`src/rtl/multi_voice_sound_gen.sv`:
```
// Multi-voice pulse/noise sample generator.
// Each voice owns its registers, period counter, duty counter, LFSR and flag.
// The top visits one voice per clk after sample_tick and emits one saturated,
// shifted, signed sample per sweep.

module mvsg_voice #(
  parameter int PERIOD_W = 16,
  parameter int VOL_W    = 5,
  parameter bit RST_EN   = 1'b0
) (
  input  logic                clk,
  input  logic                rst_n,
  input  logic                wr_sel,
  input  logic [1:0]          wr_reg,
  input  logic [PERIOD_W-1:0] wr_data,
  output logic signed [VOL_W:0] contrib
);
  logic [PERIOD_W-1:0] period, counter;
  logic [VOL_W-1:0]    volume;
  logic [2:0]          mode, pulse_ctr;
  logic                enable, flag;
  logic [15:0]         lfsr;
  logic signed [VOL_W:0] vol_s;

  // Register file; a write lands one clk later
  always_ff @(posedge clk or negedge rst_n) begin
    if (!rst_n) begin
      period <= PERIOD_W'(14205);
      volume <= VOL_W'(8);
      mode   <= 3'd3;
      enable <= RST_EN;
    end else if (wr_sel) begin
      case (wr_reg)
        2'd0:    period <= wr_data;
        2'd1:    volume <= wr_data[VOL_W-1:0];
        2'd2:    mode   <= wr_data[2:0];
        default: enable <= wr_data[0];
      endcase
    end
  end

  // Tone/noise stepping and flag; sees pre-write register values, frozen when disabled
  always_ff @(posedge clk or negedge rst_n) begin
    if (!rst_n) begin
      counter   <= PERIOD_W'(1);
      pulse_ctr <= 3'd0;
      lfsr      <= 16'hFFFF;
      flag      <= 1'b0;
    end else if (enable) begin
      flag <= mode[2] ? lfsr[0] : (pulse_ctr <= {1'b0, mode[1:0]});
      if (counter >= period) begin
        counter   <= PERIOD_W'(1);
        pulse_ctr <= pulse_ctr + 3'd1;   // 7 wraps to 0
        lfsr      <= {lfsr[0] ^ lfsr[2] ^ lfsr[3] ^ lfsr[5], lfsr[15:1]};
      end else begin
        counter <= counter + PERIOD_W'(1);
      end
    end else begin
      flag <= 1'b0;
    end
  end

  assign vol_s   = $signed({1'b0, volume});
  assign contrib = !enable ? '0 : (flag ? vol_s : -vol_s);
endmodule

module multi_voice_sound_gen #(
  parameter int NUM_VOICES = 4,
  parameter int PERIOD_W   = 16,
  parameter int VOL_W      = 5,
  parameter int SAMPLE_W   = 24,
  parameter int SHIFT      = 11,
  localparam int VIDX_W    = (NUM_VOICES > 1) ? $clog2(NUM_VOICES) : 1
) (
  input  logic                clk,
  input  logic                rst_n,
  input  logic                wr_en,
  input  logic [VIDX_W-1:0]   wr_voice,
  input  logic [1:0]          wr_reg,
  input  logic [PERIOD_W-1:0] wr_data,
  input  logic                sample_tick,
  output logic [SAMPLE_W-1:0] sample,
  output logic                sample_valid,
  output logic                busy
);
  // acc holds at most NUM_VOICES * (2^VOL_W - 1) in magnitude, so it never wraps
  localparam int ACC_W = VOL_W + VIDX_W + 1;
  localparam int WW    = ((ACC_W + SHIFT) > SAMPLE_W ? (ACC_W + SHIFT) : SAMPLE_W) + 1;
  localparam logic signed [WW-1:0] SMAX = {{(WW-SAMPLE_W+1){1'b0}}, {(SAMPLE_W-1){1'b1}}};
  localparam logic signed [WW-1:0] SMIN = ~SMAX;

  typedef enum logic [1:0] {IDLE, SUM, OUT} state_t;

  logic [NUM_VOICES-1:0][VOL_W:0] contrib;
  state_t                 state, state_nx;
  logic [VIDX_W-1:0]      idx;
  logic signed [ACC_W-1:0] acc, acc_sum;
  logic signed [VOL_W:0]  cur;
  logic signed [WW-1:0]   wide;
  logic [SAMPLE_W-1:0]    sat;
  logic                   last;

  // Voice array; out-of-range wr_voice matches no instance and is dropped
  for (genvar i = 0; i < NUM_VOICES; i++) begin : g_voice
    mvsg_voice #(
      .PERIOD_W(PERIOD_W),
      .VOL_W   (VOL_W),
      .RST_EN  (i == 0)
    ) u_voice (
      .clk    (clk),
      .rst_n  (rst_n),
      .wr_sel (wr_en && (wr_voice == VIDX_W'(i))),
      .wr_reg (wr_reg),
      .wr_data(wr_data),
      .contrib(contrib[i])
    );
  end

  assign cur     = contrib[idx];
  assign acc_sum = acc + ACC_W'(cur);
  assign last    = (idx == VIDX_W'(NUM_VOICES - 1));
  assign wide    = WW'(acc_sum) <<< SHIFT;

  // Clamp the shifted final sum into the signed output range
  always_comb begin
    sat = wide[SAMPLE_W-1:0];
    if (wide > SMAX)      sat = SMAX[SAMPLE_W-1:0];
    else if (wide < SMIN) sat = SMIN[SAMPLE_W-1:0];
  end

  // Mixer state register
  always_ff @(posedge clk or negedge rst_n) begin
    if (!rst_n) state <= IDLE;
    else        state <= state_nx;
  end

  // Mixer next state; ticks outside IDLE are dropped
  always_comb begin
    state_nx = state;
    case (state)
      IDLE:    if (sample_tick) state_nx = SUM;
      SUM:     if (last) state_nx = OUT;
      OUT:     state_nx = IDLE;
      default: state_nx = IDLE;
    endcase
  end

  // Accumulator, voice index and output sample; sample lands as OUT is entered
  always_ff @(posedge clk or negedge rst_n) begin
    if (!rst_n) begin
      acc    <= '0;
      idx    <= '0;
      sample <= '0;
    end else begin
      case (state)
        IDLE: if (sample_tick) begin
          acc <= '0;
          idx <= '0;
        end
        SUM: begin
          acc <= acc_sum;
          idx <= idx + VIDX_W'(1);
          if (last) sample <= sat;
        end
        default: ;
      endcase
    end
  end

  assign busy         = (state != IDLE);
  assign sample_valid = (state == OUT);
endmodule
```
`config.mk`:
```
export PLATFORM = asap7
export DESIGN_NAME = multi_voice_sound_gen
export DESIGN_NICKNAME = d
export VERILOG_FILES = /design/src/rtl/multi_voice_sound_gen.sv
export SDC_FILE = /design/constraint.sdc
export NUM_CORES = 1
export LEC_CHECK = 0
export ABC_CLOCK_PERIOD_IN_PS = 360
export BUFFER_PORTS_ARGS = -buffer_cell BUFx2_ASAP7_75t_R
export CAP_MARGIN = 20
export CORE_UTILIZATION = 45
export CORNER = BC
export CTS_BUF_LIST = BUFx4_ASAP7_75t_R
export DETAILED_ROUTE_END_ITERATION = 7
export MAX_ROUTING_LAYER = M5
export PLACE_DENSITY = 0.75
export SLEW_MARGIN = 20
export SYNTH_ARGS = -nofsm -noshare
export SYNTH_HDL_FRONTEND = slang
export SYNTH_SLANG_ARGS = --single-unit
```
`constraint.sdc`:
```
# times in ps, capacitances in fF
create_clock -name clk -period 360 [get_ports clk]
set_input_delay 18 -clock clk [delete_from_list [all_inputs] [get_ports clk]]
set_output_delay 18 -clock clk [all_outputs]
set_load 0.5 [all_outputs]
```
== After elaboration in Yosys (flattened, before gate mapping) ==
Index checks and enable logic that the tools add are counted.

* RAM bits: 0
* Latch bits: 0
* Memory bits (read-only): 0
* Output and inout port bits: 26
* Input port bits: 24
* Word-level logic and storage cells: 148
* Memories: 0
* Flip-flop bits (word level): 280

* Magnitude comparators: 11
* Multiply operators: 0
* Divide/modulo/power cells: 0
* Multiplexer cells: 31
* Add/sub/neg operators: 14
* Reductions and logical operators: 33
* Equality and inequality tests: 10
* Shift operators: 0
* Bitwise operators: 13

{| class="wikitable"
|+ Operators with widths
! operator !! count
|-
| adder 16 x 1 -> 16 bit (second input constant) || 4
|-
| >= comparator 16 bit || 4
|-
| 2-to-1 mux 16 bit || 4
|-
| 2-to-1 mux 6 bit || 9
|-
| 2-to-1 mux 24 bit || 2
|-
| AND reduction 2 bit || 23
|-
| greater-than comparator 19 x 24 -> 1 bit (second input constant) || 1
|-
| < comparator 19 x 24 -> 1 bit (second input constant) || 1
|-
| negation 5 -> 6 bit || 4
|-
| one-hot mux 8 bit (2 select lines) || 1
|-
| adder 3 x 1 -> 3 bit (second input constant) || 4
|-
| binary-select mux 6 bit (select 2 bit) || 1
|-
| less-or-equal comparator 3 x 2 -> 1 bit || 4
|-
| bitwise XOR 1 bit || 12
|-
| == test 2 bit (second input constant) || 5
|-
| adder 8 x 6 -> 8 bit || 1
|-
| 2-to-1 mux 1 bit || 8
|-
| 2-to-1 mux 8 bit || 1
|-
| one-hot mux 2 bit (2 select lines) || 2
|-
| == test 2 x 1 -> 1 bit (second input constant) || 3
|-
| zero test 2 bit || 3
|-
| 2-to-1 mux 2 bit || 3
|-
| logical AND 1 bit || 4
|-
| inequality test 2 bit (second input constant) || 2
|-
| other kinds (5) || 6
|}

== Logic depth before layout (Yosys ltp) ==
Gate-level depths: netlist (run 1).

* Word-level depth: 9
* Gate-level depth with buffers: 14
* Mapped depth without buffers: 13

== Modules after synthesis ==
Synthesis (run 1) repeated with hierarchy kept, for this count alone.

* Cell total of the unflattened synthesis: 1377
* Area total of the unflattened synthesis: 207.255 um^2

{| class="wikitable"
|+ Modules (own cells, without submodules)
! module !! times used !! cells an instance !! area an instance (um^2)
|-
| mvsg_voice || 4 || 297 || 45.912
|-
| multi_voice_sound_gen || 1 || 189 || 23.605
|}

== Worst setup path before layout (run 1) ==
Ideal clock, no wire load.

* Path kind: register to register
* From: reg idx[0]
* To: reg sample[22]
* Slack: 13.9 ps
* Buffers on the path: 1
* Cell stages (with the launch flop): 15
* Library setup time: 14.7 ps
* Arrival: 331.5 ps
* Cells stage by stage: DFFASRHQNx1 BUFx2 INVx1 OR3x1 OA211x2 AO21x1 NOR2x1 FAx1 INVx1 FAx1 MAJx2 OA211x2 AO21x1 XNOR2x2 OA21x2

* Cells in the longest elaborated chain, start to end: 6
* Elaborated cells between the ends (all ways): 9
* Classes of those cells: 1 x add/sub; 2 x order compare; 1 x eq/ne; 4 x mux; 1 x reduce/logical

{| class="wikitable"
|+ Ends and longest elaborated chain
! what !! RTL line !! RTL
|-
| start, declared || 96 || <nowiki>logic [VIDX_W-1:0] idx;</nowiki>
|-
| start signal, assigned || 162 || <nowiki>idx <= idx + VIDX_W'(1);</nowiki>
|-
| binary-select mux 6 bit (select 2 bit) || 119 || <nowiki>assign cur = contrib[idx];</nowiki>
|-
| 2-to-1 mux 6 bit (implied by the code) || 119 ||
|-
| adder 8 x 6 -> 8 bit || 120 || <nowiki>assign acc_sum = acc + ACC_W'(cur);</nowiki>
|-
| < comparator 19 x 24 -> 1 bit || 128 || <nowiki>else if (wide < SMIN) sat = SMIN[SAMPLE_W-1:0];</nowiki>
|-
| 2-to-1 mux 24 bit || 128 ||
|-
| 2-to-1 mux 24 bit || 127 || <nowiki>if (wide > SMAX) sat = SMAX[SAMPLE_W-1:0];</nowiki>
|-
| end signal, assigned || 163 || <nowiki>if (last) sample <= sat;</nowiki>
|-
| end, declared || 82 || <nowiki>output logic [SAMPLE_W-1:0] sample,</nowiki>
|}

Parallel ways exist; a longest one is shown, timed or not. The select of a mux whose other input is x is not followed.
A chain may end at the register's enable or synchronous reset.

== Final worst setup path (run 1) ==
Ends and elaborated chain as after synthesis.

==> metrics.md, run 1 <==
| Metric | Value |
|---|---|
| Status | complete, no violations |
| WL M3 | 2.10 mm |
| Min Tclk post-route | approximately 350 ps |
| Post-CTS sizing | 0 |
| RSZ-0062 raised after global routing | false |
| Skew-Pair Late Insertion Delay | between 70 and 80 ps |
| Post-route ant nets | 0 |
| Fraction of registers with async set/reset | 100% |
| Total GRT Usage | 11.7% |
| FP Rows | 80 |
| Crit-path max cell delay | 64 ps |
| Worst Setup Start Kind | flop |
| Final hold viol count | 0 |
| Chip Height | about 24 microns |
| # IOs | 50 |
| Clock transition at the registers of the reported paths | about 15 ps |
| Setup TNS | 0 ps |
| CTS Buffer Depth | 3 |
| Worst path depth | 13 |
| Synth area leaders | DFFASRHQNx1, AO21x1, NAND2x1 |
| Required time worst endpoint | 419 ps |
| CP Capture Type | flop |
| Routed wl M4 | 479 microns |
| Worst Path Arrival | 404 ps |
| First-pass GRT wire length | roughly 6.8 mm |
| Synth Register Bits | ~260 |
| IO buf count | 38 |
| M2 wire length | 1.54 mm |
| Ys flop type | DFFASRHQNx1 |
| Mapped Avg Cell Area | 0.146 sq um |
| Final setup viols | 0 |
| Crit-path cells | INVx1 -> OR3x1 -> OA211x2 -> AO21x1 -> NOR2x1 -> FAx1 -> INVx1 -> FAx1 -> MAJx2 -> OA211x2 -> AO21x1 -> XNOR2x2 -> OA21x2 |
| Placed cell count | 1879 |
| P_leak | 0.121 uW |
| Worst R2R End | sample[22]$_DFFE_PN0P_ |
| Layout cell share with drive strength beyond 1 | between 20% and 30% |
| Worst VDD drop | approximately 10 mV |
| Num Clock Sinks | approximately 260 |
| CTS tree | done |
| Core Area | around 470 sq um |
| Setup CP Type | flop to flop |
| Cell area after synthesis | 215 sq um |
| DRT iter0 DRCs | 499 |
| Max Cap Viol | 0 |
| Share of the synthesized area in the top cell type | 46.5% |
| Vias in the first global route | ~14000 |
| Crit path max-delay cell type | DFFASRHQNx1 |
| Post-Route Skew | approximately 6.5 ps |
| Clk root buf | BUFx4 |
| Total number of vias | ~15000 |
| Reg2reg path depth | 13 |
| Synth-to-Final Area Change | 13.7% |
| Top layer in use | M5 |
| R2r setup slk | 15 ps |
| DRT Pass-1 Iters | 4 |
| CTS H-Tree Depth | 2 |
| Slew Limit Fails | 0 |
| Largest net degree at the start of global routing | 57 |
| Initial core utilization | between 40% and 50% |
| Die Footprint | approximately 570 sq um |
| Grt ovf | 0 |
| Fmax achieved | 2900 MHz |
| Worst-Margin Slew | 222 ps |
| Post-Syn Instances | 1471 |
| Critical Path End | sample[22]$_DFFE_PN0P_ |
| YS warnings | 1 |
| CP startpoint | idx[0]$_DFFE_PN0P_ |
| Die width | 23.9 microns |
| Final instance area | about 240 sq um |
| Slew headroom | 30.7% |
| Total Wirelength | 4.21 mm |
| Final cell count without fillers | 2050 |
| Synth unique cells | between 40 and 50 |
| N_diodes | 0 |
| Nets@finish | 1887 |
| Sequential area share after synthesis | 46.5% |
| WL/cell | 2.06 microns |
| Min-delay worst type | primary input to flop |
| GPL Wtd Cong | 0.623 |
| Commonest non-fill, non-tap cells in the layout | DFFASRHQNx1, TIEHIx1, INVx1 |
| Post-DP Area | 230 sq um |
| Detailed placer's ending HPWL | between 2 and 3 mm |
| Area leader, netlist | DFFASRHQNx1 |
| Final period util | between 90% and 100% |
| CP max FO | 9 |
| CP bufs+invs | 2 |
| Cell family with most CP delay | compound AO/OA/AOI/OAI gates |
| Drt via density | approximately 7.3 |
| Total CTS buffers | 46 |
| DR DRC count | 0 |
| Crit Reg-Reg Startpoint | idx[0]$_DFFE_PN0P_ |
| PD cells | around 16000 mW/mm^2 |
[synth_stat cells, types with 2 or more instances]
cell type,count
OAI21x1,24
OR4x1,40
AO222x2,3
NAND3x1,6
AND2x2,64
OR2x2,22
AOI21x1,45
NOR3x1,7
OAI22x1,4
BUFx2,82
AND4x1,12
FAx1,2
MAJx2,11
XNOR2x2,35
XOR2x2,12
AND5x1,5
AOI22x1,8
OR3x2,3
OR5x1,7
OA21x2,82
OA211x2,34
NOR2x1,65
OR3x1,45
AO211x2,3
AND3x1,89
AO21x1,125
AO22x1,18
OA31x2,3
OA222x2,4
DFFASRHQNx1,264
OA22x2,47
AO31x2,4
INVx1,158
AO32x1,2
AO221x1,2
NAND2x1,124
[how the worst min path moves through the flow]
stage / startpoint / to / slack [ps] / cells after the start
finish: wr_data[1] / g_voice[2].u_voice.period[1]$_DFFE_PN0P_ / 4 / 4
global route: wr_data[1] / g_voice[0].u_voice.mode[1]$_DFFE_PN1P_ / 0.007 / 4
CTS: wr_en / g_voice[3].u_voice.mode[2]$_DFFE_PN0P_ / 0.4 / 4
detailed placement: rst_n / sample[11]$_DFFE_PN0P_ / 32 / 1
global placement: rst_n / g_voice[2].u_voice.volume[2]$_DFFE_PN0P_ / 35 / 1
floorplan: rst_n / g_voice[0].u_voice.counter[0]$_DFFE_PN1P_ / -8 / 0
[report_power, final]
part	switching (uW)	leakage, uW	internal, uW	total (uW)
clock network	420	0.00533	426	846
logic	730	0.0866	850	1580
registers	261	0.0293	1170	1430
[layer usage]
layer / vias up / track usage [%]
M1: 5565 / -
M2: 8443 / 21.6
M3: 932 / 18.1
M4: 94 / 2.24
M5: 0 / 1.90
M6: 0 / -
M7: - / -
[repair_timing]
action,CTS,global route
setup buffers,0,0
hold buffers,93,1
hold endpoints to repair,201,1
[per-stage QoR]
step | power [uW] | worst slack (ps) | util [%] | hold WS, ps
6_report | 3860 | 14.8 | 51.9 | 4.33
5_1_grt | 3990 | 4.50 | 51.9 | 0.00707
4_1_cts | 3860 | 16.0 | 51.8 | 0.411
3_5_place_dp | 2980 | 19.5 | 48.9 | 32.2
3_3_place_gp | 2950 | 23.0 | 48.9 | 34.9
2_1_floorplan | 2780 | 13.9 | - | -7.79
[worst min-delay path, delay by kind of cell]
kind / cells / cell delay (ps)
AOI/OAI and AO/OA: 1 / 22
buffers and inverters: 3 / 47
[kinds of logic after synthesis]
logic type	share of synthesized area, %
xor+xnor	3.59
flops	46.5
simple gates	21.1
buf+inv	6.06
fa+ha+maj	0.861
other cells	0.0407
compound gates	21.8
[registers in the layout, indices dropped and copies added (netlist names)]
name and count:
g_voice.u_voice.mode 12, sample 8, state 2, g_voice.u_voice.enable 4
g_voice.u_voice.counter 64, g_voice.u_voice.period 64, acc 8, g_voice.u_voice.volume 20
g_voice.u_voice.lfsr 64, g_voice.u_voice.flag 4, idx 2, g_voice.u_voice.pulse_ctr 12
[area by class of cell]
class,count,area [sq um]
timing repair buffer,152,11.6
clock inverter,14,0.889
sequential,264,100
tap,160,4.67
tie,275,12.0
inverter,158,6.91
clock buffer,63,6.43
multi-input combinational,964,102
fill,2215,227
Note: power is estimated with default switching activity, not from simulation.
==> run 2: changes to the inputs <==
--- a/config.mk
+++ b/config.mk
@@ -6,14 +6,14 @@
 export NUM_CORES = 1
 export LEC_CHECK = 0
 export ABC_CLOCK_PERIOD_IN_PS = 360
-export BUFFER_PORTS_ARGS = -buffer_cell BUFx2_ASAP7_75t_R
+export BUFFER_PORTS_ARGS = -buffer_cell BUFx4_ASAP7_75t_R
 export CAP_MARGIN = 20
-export CORE_UTILIZATION = 45
+export CORE_UTILIZATION = 58
 export CORNER = BC
 export CTS_BUF_LIST = BUFx4_ASAP7_75t_R
 export DETAILED_ROUTE_END_ITERATION = 7
 export MAX_ROUTING_LAYER = M5
-export PLACE_DENSITY = 0.75
+export PLACE_DENSITY = 0.9
 export SLEW_MARGIN = 20
 export SYNTH_ARGS = -nofsm -noshare
 export SYNTH_HDL_FRONTEND = slang
==> metrics.md, run 2 (synthesized netlist as in run 1, its figures left out) <==
| Metric | Value |
|---|---|
| Commonest non-fill, non-tap cells in the layout | DFFASRHQNx1, TIEHIx1, INVx1 |
| Crit-path cells | INVx1 -> OR3x1 -> OA211x2 -> AO21x1 -> NOR2x1 -> FAx1 -> INVx1 -> FAx1 -> MAJx2 -> OA211x2 -> AO21x1 -> XNOR2x2 -> OA21x2 |
| CTS H-Tree Depth | 2 (unchanged) |
| GRT M2 Usage | 25.8% (+4.2 points) |
| # IOs | 50 (unchanged) |
| Final instance area | 244 sq um (-0.22%) |
| Initial core utilization | 58.3% (+13 points) |
| Total Wirelength | 4.24 mm (+0.66%) |
| Cell family with most CP delay | compound AO/OA/AOI/OAI gates |
| Post-Route Skew | 5.26 ps (-1.24 ps) |
| Reg2reg path depth | 13 (unchanged) |
| Min-delay worst type | primary input to flop |
| Combinational Power Share | 41.4% (+0.5 points) |
| Num Clock Sinks | 264 (unchanged) |
| Post-route setup slack | 19.5 ps (+4.69 ps) |
| P_leak | 0.122 uW (+0.64%) |
| Post-DP Area | 231 sq um (+0.27%) |
| Clock transition at the registers of the reported paths | 14 ps (about the same) |
| Core Area | 369 sq um (-22%) |
| Total number of vias | 15100 (+0.39%) |
| Fillcell total | 1686 (-24%) |
| Die width | 21.3 microns (-11%) |
| DRT Pass-1 Iters | 4 (unchanged) |
| Clock network power share | 21.4% (-0.5 points) |
| M4 Track Usage GR | 2.58% (+0.35 points) |
| Post-route ant nets | 0 (unchanged) |
| Final cell count without fillers | 2018 (-1.6%) |
| Net Sw Frac | 36.5% (about the same) |
| CP Capture Type | flop |
| Worst VDD drop | 6.41 mV (-38%) |
| Worst path depth | 13 (unchanged) |
| Grt ovf | 0 (unchanged) |
| WL/cell | 2.10 microns (+2.3%) |
| P_int | 2450 uW (about the same) |
| Setup CP Type | flop to flop |
| Register area | 100 sq um (unchanged) |
| First-pass GRT wire length | 6.82 mm (+0.89%) |
| Final period util | 94.6% (-1.3 points) |
| Total CTS buffers | 45 (-2.2%) |
| Setup TNS | 0 ps (unchanged) |
| Final hold viol count | 0 (unchanged) |
| Setup WS pre-CTS | 23.5 ps (+4.09 ps) |
| Biggest regs | g_voice.u_voice.counter: 64 flops, g_voice.u_voice.lfsr: 64 flops, g_voice.u_voice.period: 64 flops |
| CTS Buffer Depth | 3 (unchanged) |
| FP Rows | 71 (-11%) |
| DR DRC count | 0 (unchanged) |
| Slew Limit Fails | 0 (unchanged) |
| Placed cell count | 1861 (-0.96%) |
| Total power | 3860 uW (about the same) |
| Layout cell share with drive strength beyond 1 | 29.2% (-0.52 points) |
| Post-CTS setup buffer count | 0 (unchanged) |
| Synth-to-Final Area Change | 13.4% |
| Worst Path Arrival | 400 ps (-4 ps) |
| CP max FO | 9 (unchanged) |
| Gr busiest metal | M2 |
| CTS tree | done |
| Min Tclk post-route | 341 ps (-4.69 ps) |
| Max Cap Viol | 0 (unchanged) |
| Crit path max-delay cell type | DFFASRHQNx1 |
| Area of the multi-input gates | 102 sq um (unchanged) |
| Sw power | 1410 uW (about the same) |
| Fmax achieved | 2940 MHz (+1.4%) |
| Detailed placer's ending HPWL | 2.79 mm (+2.5%) |
| Total GRT Usage | 14.7% (+3.1 points) |
| CP bufs+invs | 2 (unchanged) |
| GPL Wtd Cong | 0.644 (+3.5%) |
| Largest net degree at the start of global routing | 52 (-8.8%) |
| Seq pwr share | 37.2% (about the same) |
| Skew-Pair Late Insertion Delay | 74 ps (-2 ps) |
| Worst-Margin Slew | 172 ps (-49.8 ps) |
| N_diodes | 0 (unchanged) |
| Drt via density | 7.48 (+2.0%) |
| Hold Path Cell Cnt | 4 (unchanged) |
| RSZ-0062 raised after global routing | false |
| Die Footprint | 452 sq um (-21%) |
| Clk root buf | BUFx4 |
| Required time worst endpoint | 419 ps (about the same) |
| Chip Height | 21.3 microns (-11%) |
| Vias in the first global route | 13900 (+2.2%) |
| Status | complete, no violations |
| IO buf count | 38 (unchanged) |
| Slew headroom | 46.3% (+16 points) |
| PD cells | 15800 mW/mm^2 (+0.24%) |
| Crit-path max cell delay | 64 ps (about the same) |
| M3 GRT Util | 24.3% (+6.2 points) |
| Worst Setup Start Kind | flop |
| Nets@finish | 1873 (-0.74%) |
| Final setup viols | 0 (unchanged) |
| DRT iter0 DRCs | 473 (-5.2%) |
==> run 2: per-stage QoR <==
step | hold WS [ps] | util [%]
2_1_floorplan | -7.79 | -
3_3_place_gp | 23.5 | 62.6
3_5_place_dp | 23.1 | 62.6
4_1_cts | 0.261 | 66.1
5_1_grt | 0.00232 | 66.2
6_report | 4.05 | 66.2
==> run 2: what timing repair did <==
item,in CTS,in global routing
resized for setup,0,0
hold buffers,79,2
endpoints found under the hold margin,216,3
==> run 2: worst min-delay path: stages <==
cell and delay [ps]:
BUFx2 11, BUFx4 20, AND4x1 21, AO21x1 19
==> run 2: layout make-up <==
cell class	instances	area share, %
Timing Repair Buffer	139	4.82
Sequential cell	264	41.0
Multi-Input combinational cell	964	41.8
Tap cell	142	1.70
Clock buffer	60	2.51
Clock inverter	16	0.407
Tie cell	275	4.93
Inverter	158	2.83
==> run 2: final timing paths <==
path / start / endpoint / slack [ps]
max reg2reg: idx[0]$_DFFE_PN0P_ / sample[22]$_DFFE_PN0P_ / 19
min reg2reg: g_voice[0].u_voice.lfsr[9]$_DFFE_PN1P_ / g_voice[0].u_voice.lfsr[8]$_DFFE_PN1P_ / 37
min in group asynchronous: rst_n / g_voice[1].u_voice.period[15]$_DFFE_PN0P_ / 11
max: idx[0]$_DFFE_PN0P_ / sample[22]$_DFFE_PN0P_ / 19
max in group asynchronous: rst_n / g_voice[0].u_voice.period[12]$_DFFE_PN1P_ / 244
min: wr_voice[1] / g_voice[3].u_voice.mode[0]$_DFFE_PN1P_ / 4
==> run 2: power by group through the flow <==
stage / logic, uW / clock network (uW) / registers [uW]
6_report: 1600 / 826 / 1440
5_1_grt: 1660 / 869 / 1450
4_1_cts: 1580 / 828 / 1430
3_5_place_dp: 1550 / 0 / 1450
3_3_place_gp: 1520 / 0 / 1450
2_1_floorplan: 1390 / 0 / 1390
==> run 2: routing by layer <==
metal	up-vias	share of wire, %	routed length (microns)
M6	0	0	0
M2	8289	32	1340
M4	108	14	579
M7	-	0	0
M5	0	2.2	94
M1	5538	-	-
M3	1157	52	2230
==> run 3: changes to the inputs <==
--- a/config.mk
+++ b/config.mk
@@ -5,15 +5,15 @@
 export SDC_FILE = /design/constraint.sdc
 export NUM_CORES = 1
 export LEC_CHECK = 0
-export ABC_CLOCK_PERIOD_IN_PS = 360
+export ABC_CLOCK_PERIOD_IN_PS = 350
 export BUFFER_PORTS_ARGS = -buffer_cell BUFx4_ASAP7_75t_R
 export CAP_MARGIN = 20
-export CORE_UTILIZATION = 58
+export CORE_UTILIZATION = 60
 export CORNER = BC
 export CTS_BUF_LIST = BUFx4_ASAP7_75t_R
 export DETAILED_ROUTE_END_ITERATION = 7
 export MAX_ROUTING_LAYER = M5
-export PLACE_DENSITY = 0.9
+export PLACE_DENSITY = 0.89
 export SLEW_MARGIN = 20
 export SYNTH_ARGS = -nofsm -noshare
 export SYNTH_HDL_FRONTEND = slang
==> constraint.sdc (replaced) <==
# times in ps, capacitances in fF
create_clock -name clk -period 350 [get_ports clk]
set_input_delay 17.5 -clock clk [delete_from_list [all_inputs] [get_ports clk]]
set_output_delay 17.5 -clock clk [all_outputs]
set_load 0.5 [all_outputs]
==> metrics.md, run 3 (synthesized netlist as in run 1, its figures left out) <==
| Metric | Value |
|---|---|
| Clock network power share | 22.0% (+0.6 points) |
| Reg2reg path depth | 13 (unchanged) |
| Worst Setup Start Kind | flop |
| Nets@finish | 1877 (+0.21%) |
| IO buf count | 38 (unchanged) |
| Detailed placer's ending HPWL | 2.74 mm (-1.6%) |
| First-pass GRT wire length | 6.86 mm (+0.60%) |
| N_diodes | 0 (unchanged) |
| Num Clock Sinks | 264 (unchanged) |
| Worst-Margin Slew | 195 ps (+23.4 ps) |
| Setup CP Type | flop to flop |
| Drt via density | 7.51 (+0.40%) |
| RSZ-0062 raised after global routing | false |
| # IOs | 50 (unchanged) |
| Clock transition at the registers of the reported paths | 14 ps (about the same) |
| Min-delay worst type | primary input to asynchronous set/reset pin |
| Final cell count without fillers | 2020 (+0.099%) |
| Hold_buf cts | 78 (-1.3%) |
| Max Cap Viol | 0 (unchanged) |
| DRT Pass-1 Iters | 4 (unchanged) |
| Sw power | 1460 uW (+3.3%) |
| Slew Limit Fails | 0 (unchanged) |
| Worst VDD drop | 6.54 mV (+2.1%) |
| Synth-to-Final Area Change | 13.7% |
| Total Wirelength | 4.30 mm (+1.5%) |
| Total CTS buffers | 45 (unchanged) |
| Fmax achieved | 2960 MHz (+0.70%) |
| Utilization after layout | 69.4% (+3.2 points) |
| Post-Route Skew | 6.59 ps (+1.33 ps) |
| CTS Buffer Depth | 3 (unchanged) |
| Min Tclk post-route | 338 ps (-2.35 ps) |
| Skew-Pair Late Insertion Delay | 75 ps (about the same) |
| Setup TNS | 0 ps (unchanged) |
| FP Rows | 69 (-2.8%) |
| Required time worst endpoint | 406 ps (-13 ps) |
| Final setup viols | 0 (unchanged) |
| Hold WS | 0.750 ps (-3.30 ps) |
| Initial core utilization | 61.1% (+2.7 points) |
| Grt ovf | 0 (unchanged) |
| Status | complete, no violations |
| Final hold viol count | 0 (unchanged) |
| CTS H-Tree Depth | 2 (unchanged) |
| Largest net degree at the start of global routing | 61 (+17%) |
| Worst Path Arrival | 394 ps (-5 ps) |
| Commonest non-fill, non-tap cells in the layout | DFFASRHQNx1, TIEHIx1, INVx1 |
| Core Area | 352 sq um (-4.5%) |
| Post-CTS setup buffer count | 0 (unchanged) |
| P_leak | 0.122 uW (+0.27%) |
| CTS tree | done |
| Total GRT Usage | 15.5% (+0.78 points) |
| Biggest regs | g_voice.u_voice.counter: 64 flops, g_voice.u_voice.lfsr: 64 flops, g_voice.u_voice.period: 64 flops |
| P_int | 2570 uW (+5.0%) |
| PD cells | 16500 mW/mm^2 (+4.2%) |
| DRT iter0 DRCs | 405 (-14%) |
| Placed cell count | 1863 (+0.11%) |
| Layout cell share with drive strength beyond 1 | 29.4% (+0.23 points) |
| Fillcell total | 1592 (-5.6%) |
| Post-CTS sizing | 0 (unchanged) |
| Chip Height | 20.9 microns (-1.5%) |
| Net Sw Frac | 36.2% (-0.38 points) |
| Worst R2R End | sample[22]$_DFFE_PN0P_ |
| WL/cell | 2.13 microns (+1.4%) |
| GPL Wtd Cong | 0.630 (-2.3%) |
| Clk root buf | BUFx4 |
| Die width | 20.9 microns (-1.5%) |
| CP max FO | 7 (-2) |
| Slew headroom | 39.0% (-7.3 points) |
| Seq pwr share | 36.3% (-0.9 points) |
| Crit Reg-Reg Startpoint | g_voice[0].u_voice.flag$_DFF_PN0_ |
| CP Capture Type | flop |
| Total number of vias | 15200 (+0.50%) |
| Final period util | 96.6% (+2.0 points) |
| DR DRC count | 0 (unchanged) |
| R2r setup slk | 12 ps (-8 ps) |
| Post-route ant nets | 0 (unchanged) |
| Combinational Power Share | 41.7% (+0.3 points) |
| Die Footprint | 438 sq um (-3.0%) |
| Vias in the first global route | 13800 (-0.45%) |
-- run 3: cell count changes in the layout (fill, tap and decap cells not counted) --
cell	delta
BUFx3	+8
BUFx4	+7
INVx2	-5
BUFx2	-2
BUFx6f	-2
INVx3	+1
INVx4	-1
-- run 3: worst max-delay path, stage by stage (launching register included) --
cell,delay (ps)
DFFASRHQNx1,49
INVx1,26
OR3x1,25
AO21x1,14
OA211x2,26
AOI21x1,14
FAx1,17
INVx1,15
FAx1,23
MAJx2,30
OA211x2,22
AO21x1,22
XNOR2x2,23
OA21x2,15
-- run 3: worst max path at each step --
| stage | from | end | slack [ps] | cells after the start |
|---|---|---|---|---|
| 2_1_floorplan | idx[0]$_DFFE_PN0P_ | sample[22]$_DFFE_PN0P_ | 4 | 14 |
| 3_3_place_gp | g_voice[0].u_voice.flag$_DFF_PN0_ | sample[22]$_DFFE_PN0P_ | 21 | 13 |
| 3_5_place_dp | idx[0]$_DFFE_PN0P_ | sample[22]$_DFFE_PN0P_ | 17 | 13 |
| 4_1_cts | g_voice[0].u_voice.flag$_DFF_PN0_ | sample[22]$_DFFE_PN0P_ | 13 | 13 |
| 5_1_grt | g_voice[0].u_voice.flag$_DFF_PN0_ | sample[22]$_DFFE_PN0P_ | 2 | 13 |
| 6_report | g_voice[0].u_voice.flag$_DFF_PN0_ | sample[22]$_DFFE_PN0P_ | 12 | 13 |
-- run 3: final cells by class --
class | count | area (sq um) | area share, %
well taps | 138 | 4.02 | 1.65
clock buffers | 67 | 6.84 | 2.80
inverters | 158 | 6.91 | 2.83
clock inverters | 11 | 0.685 | 0.280
tie cells | 275 | 12.0 | 4.92
flip-flops and latches | 264 | 100 | 40.9
repair buffers | 143 | 12.0 | 4.92
multi-input cells | 964 | 102 | 41.7
-- run 3: power by group through the flow --
stage	clock network, uW	logic (uW)	registers (uW)
2_1_floorplan	0	1430	1430
3_3_place_gp	0	1590	1470
3_5_place_dp	0	1630	1480
4_1_cts	885	1660	1460
5_1_grt	930	1740	1480
6_report	887	1680	1460
-- run 3: metrics by stage --
stage	power, uW	instance area (sq um)	setup slack [ps]
2_1_floorplan	2860	227	3.86
3_3_place_gp	3070	231	21.0
3_5_place_dp	3100	231	17.5
4_1_cts	4000	244	12.8
5_1_grt	4150	244	1.82
6_report	4030	244	11.8
-- run 3: routing by layer --
layer	share of wire, %	vias to the layer above	routed length [microns]	track usage [%]
M1	-	5547	-	-
M5	2.3	0	99	2.65
M3	53	1163	2300	25.7
M2	31	8368	1320	27.1
M7	0	-	0	-
M6	0	0	0	-
M4	14	90	591	2.59
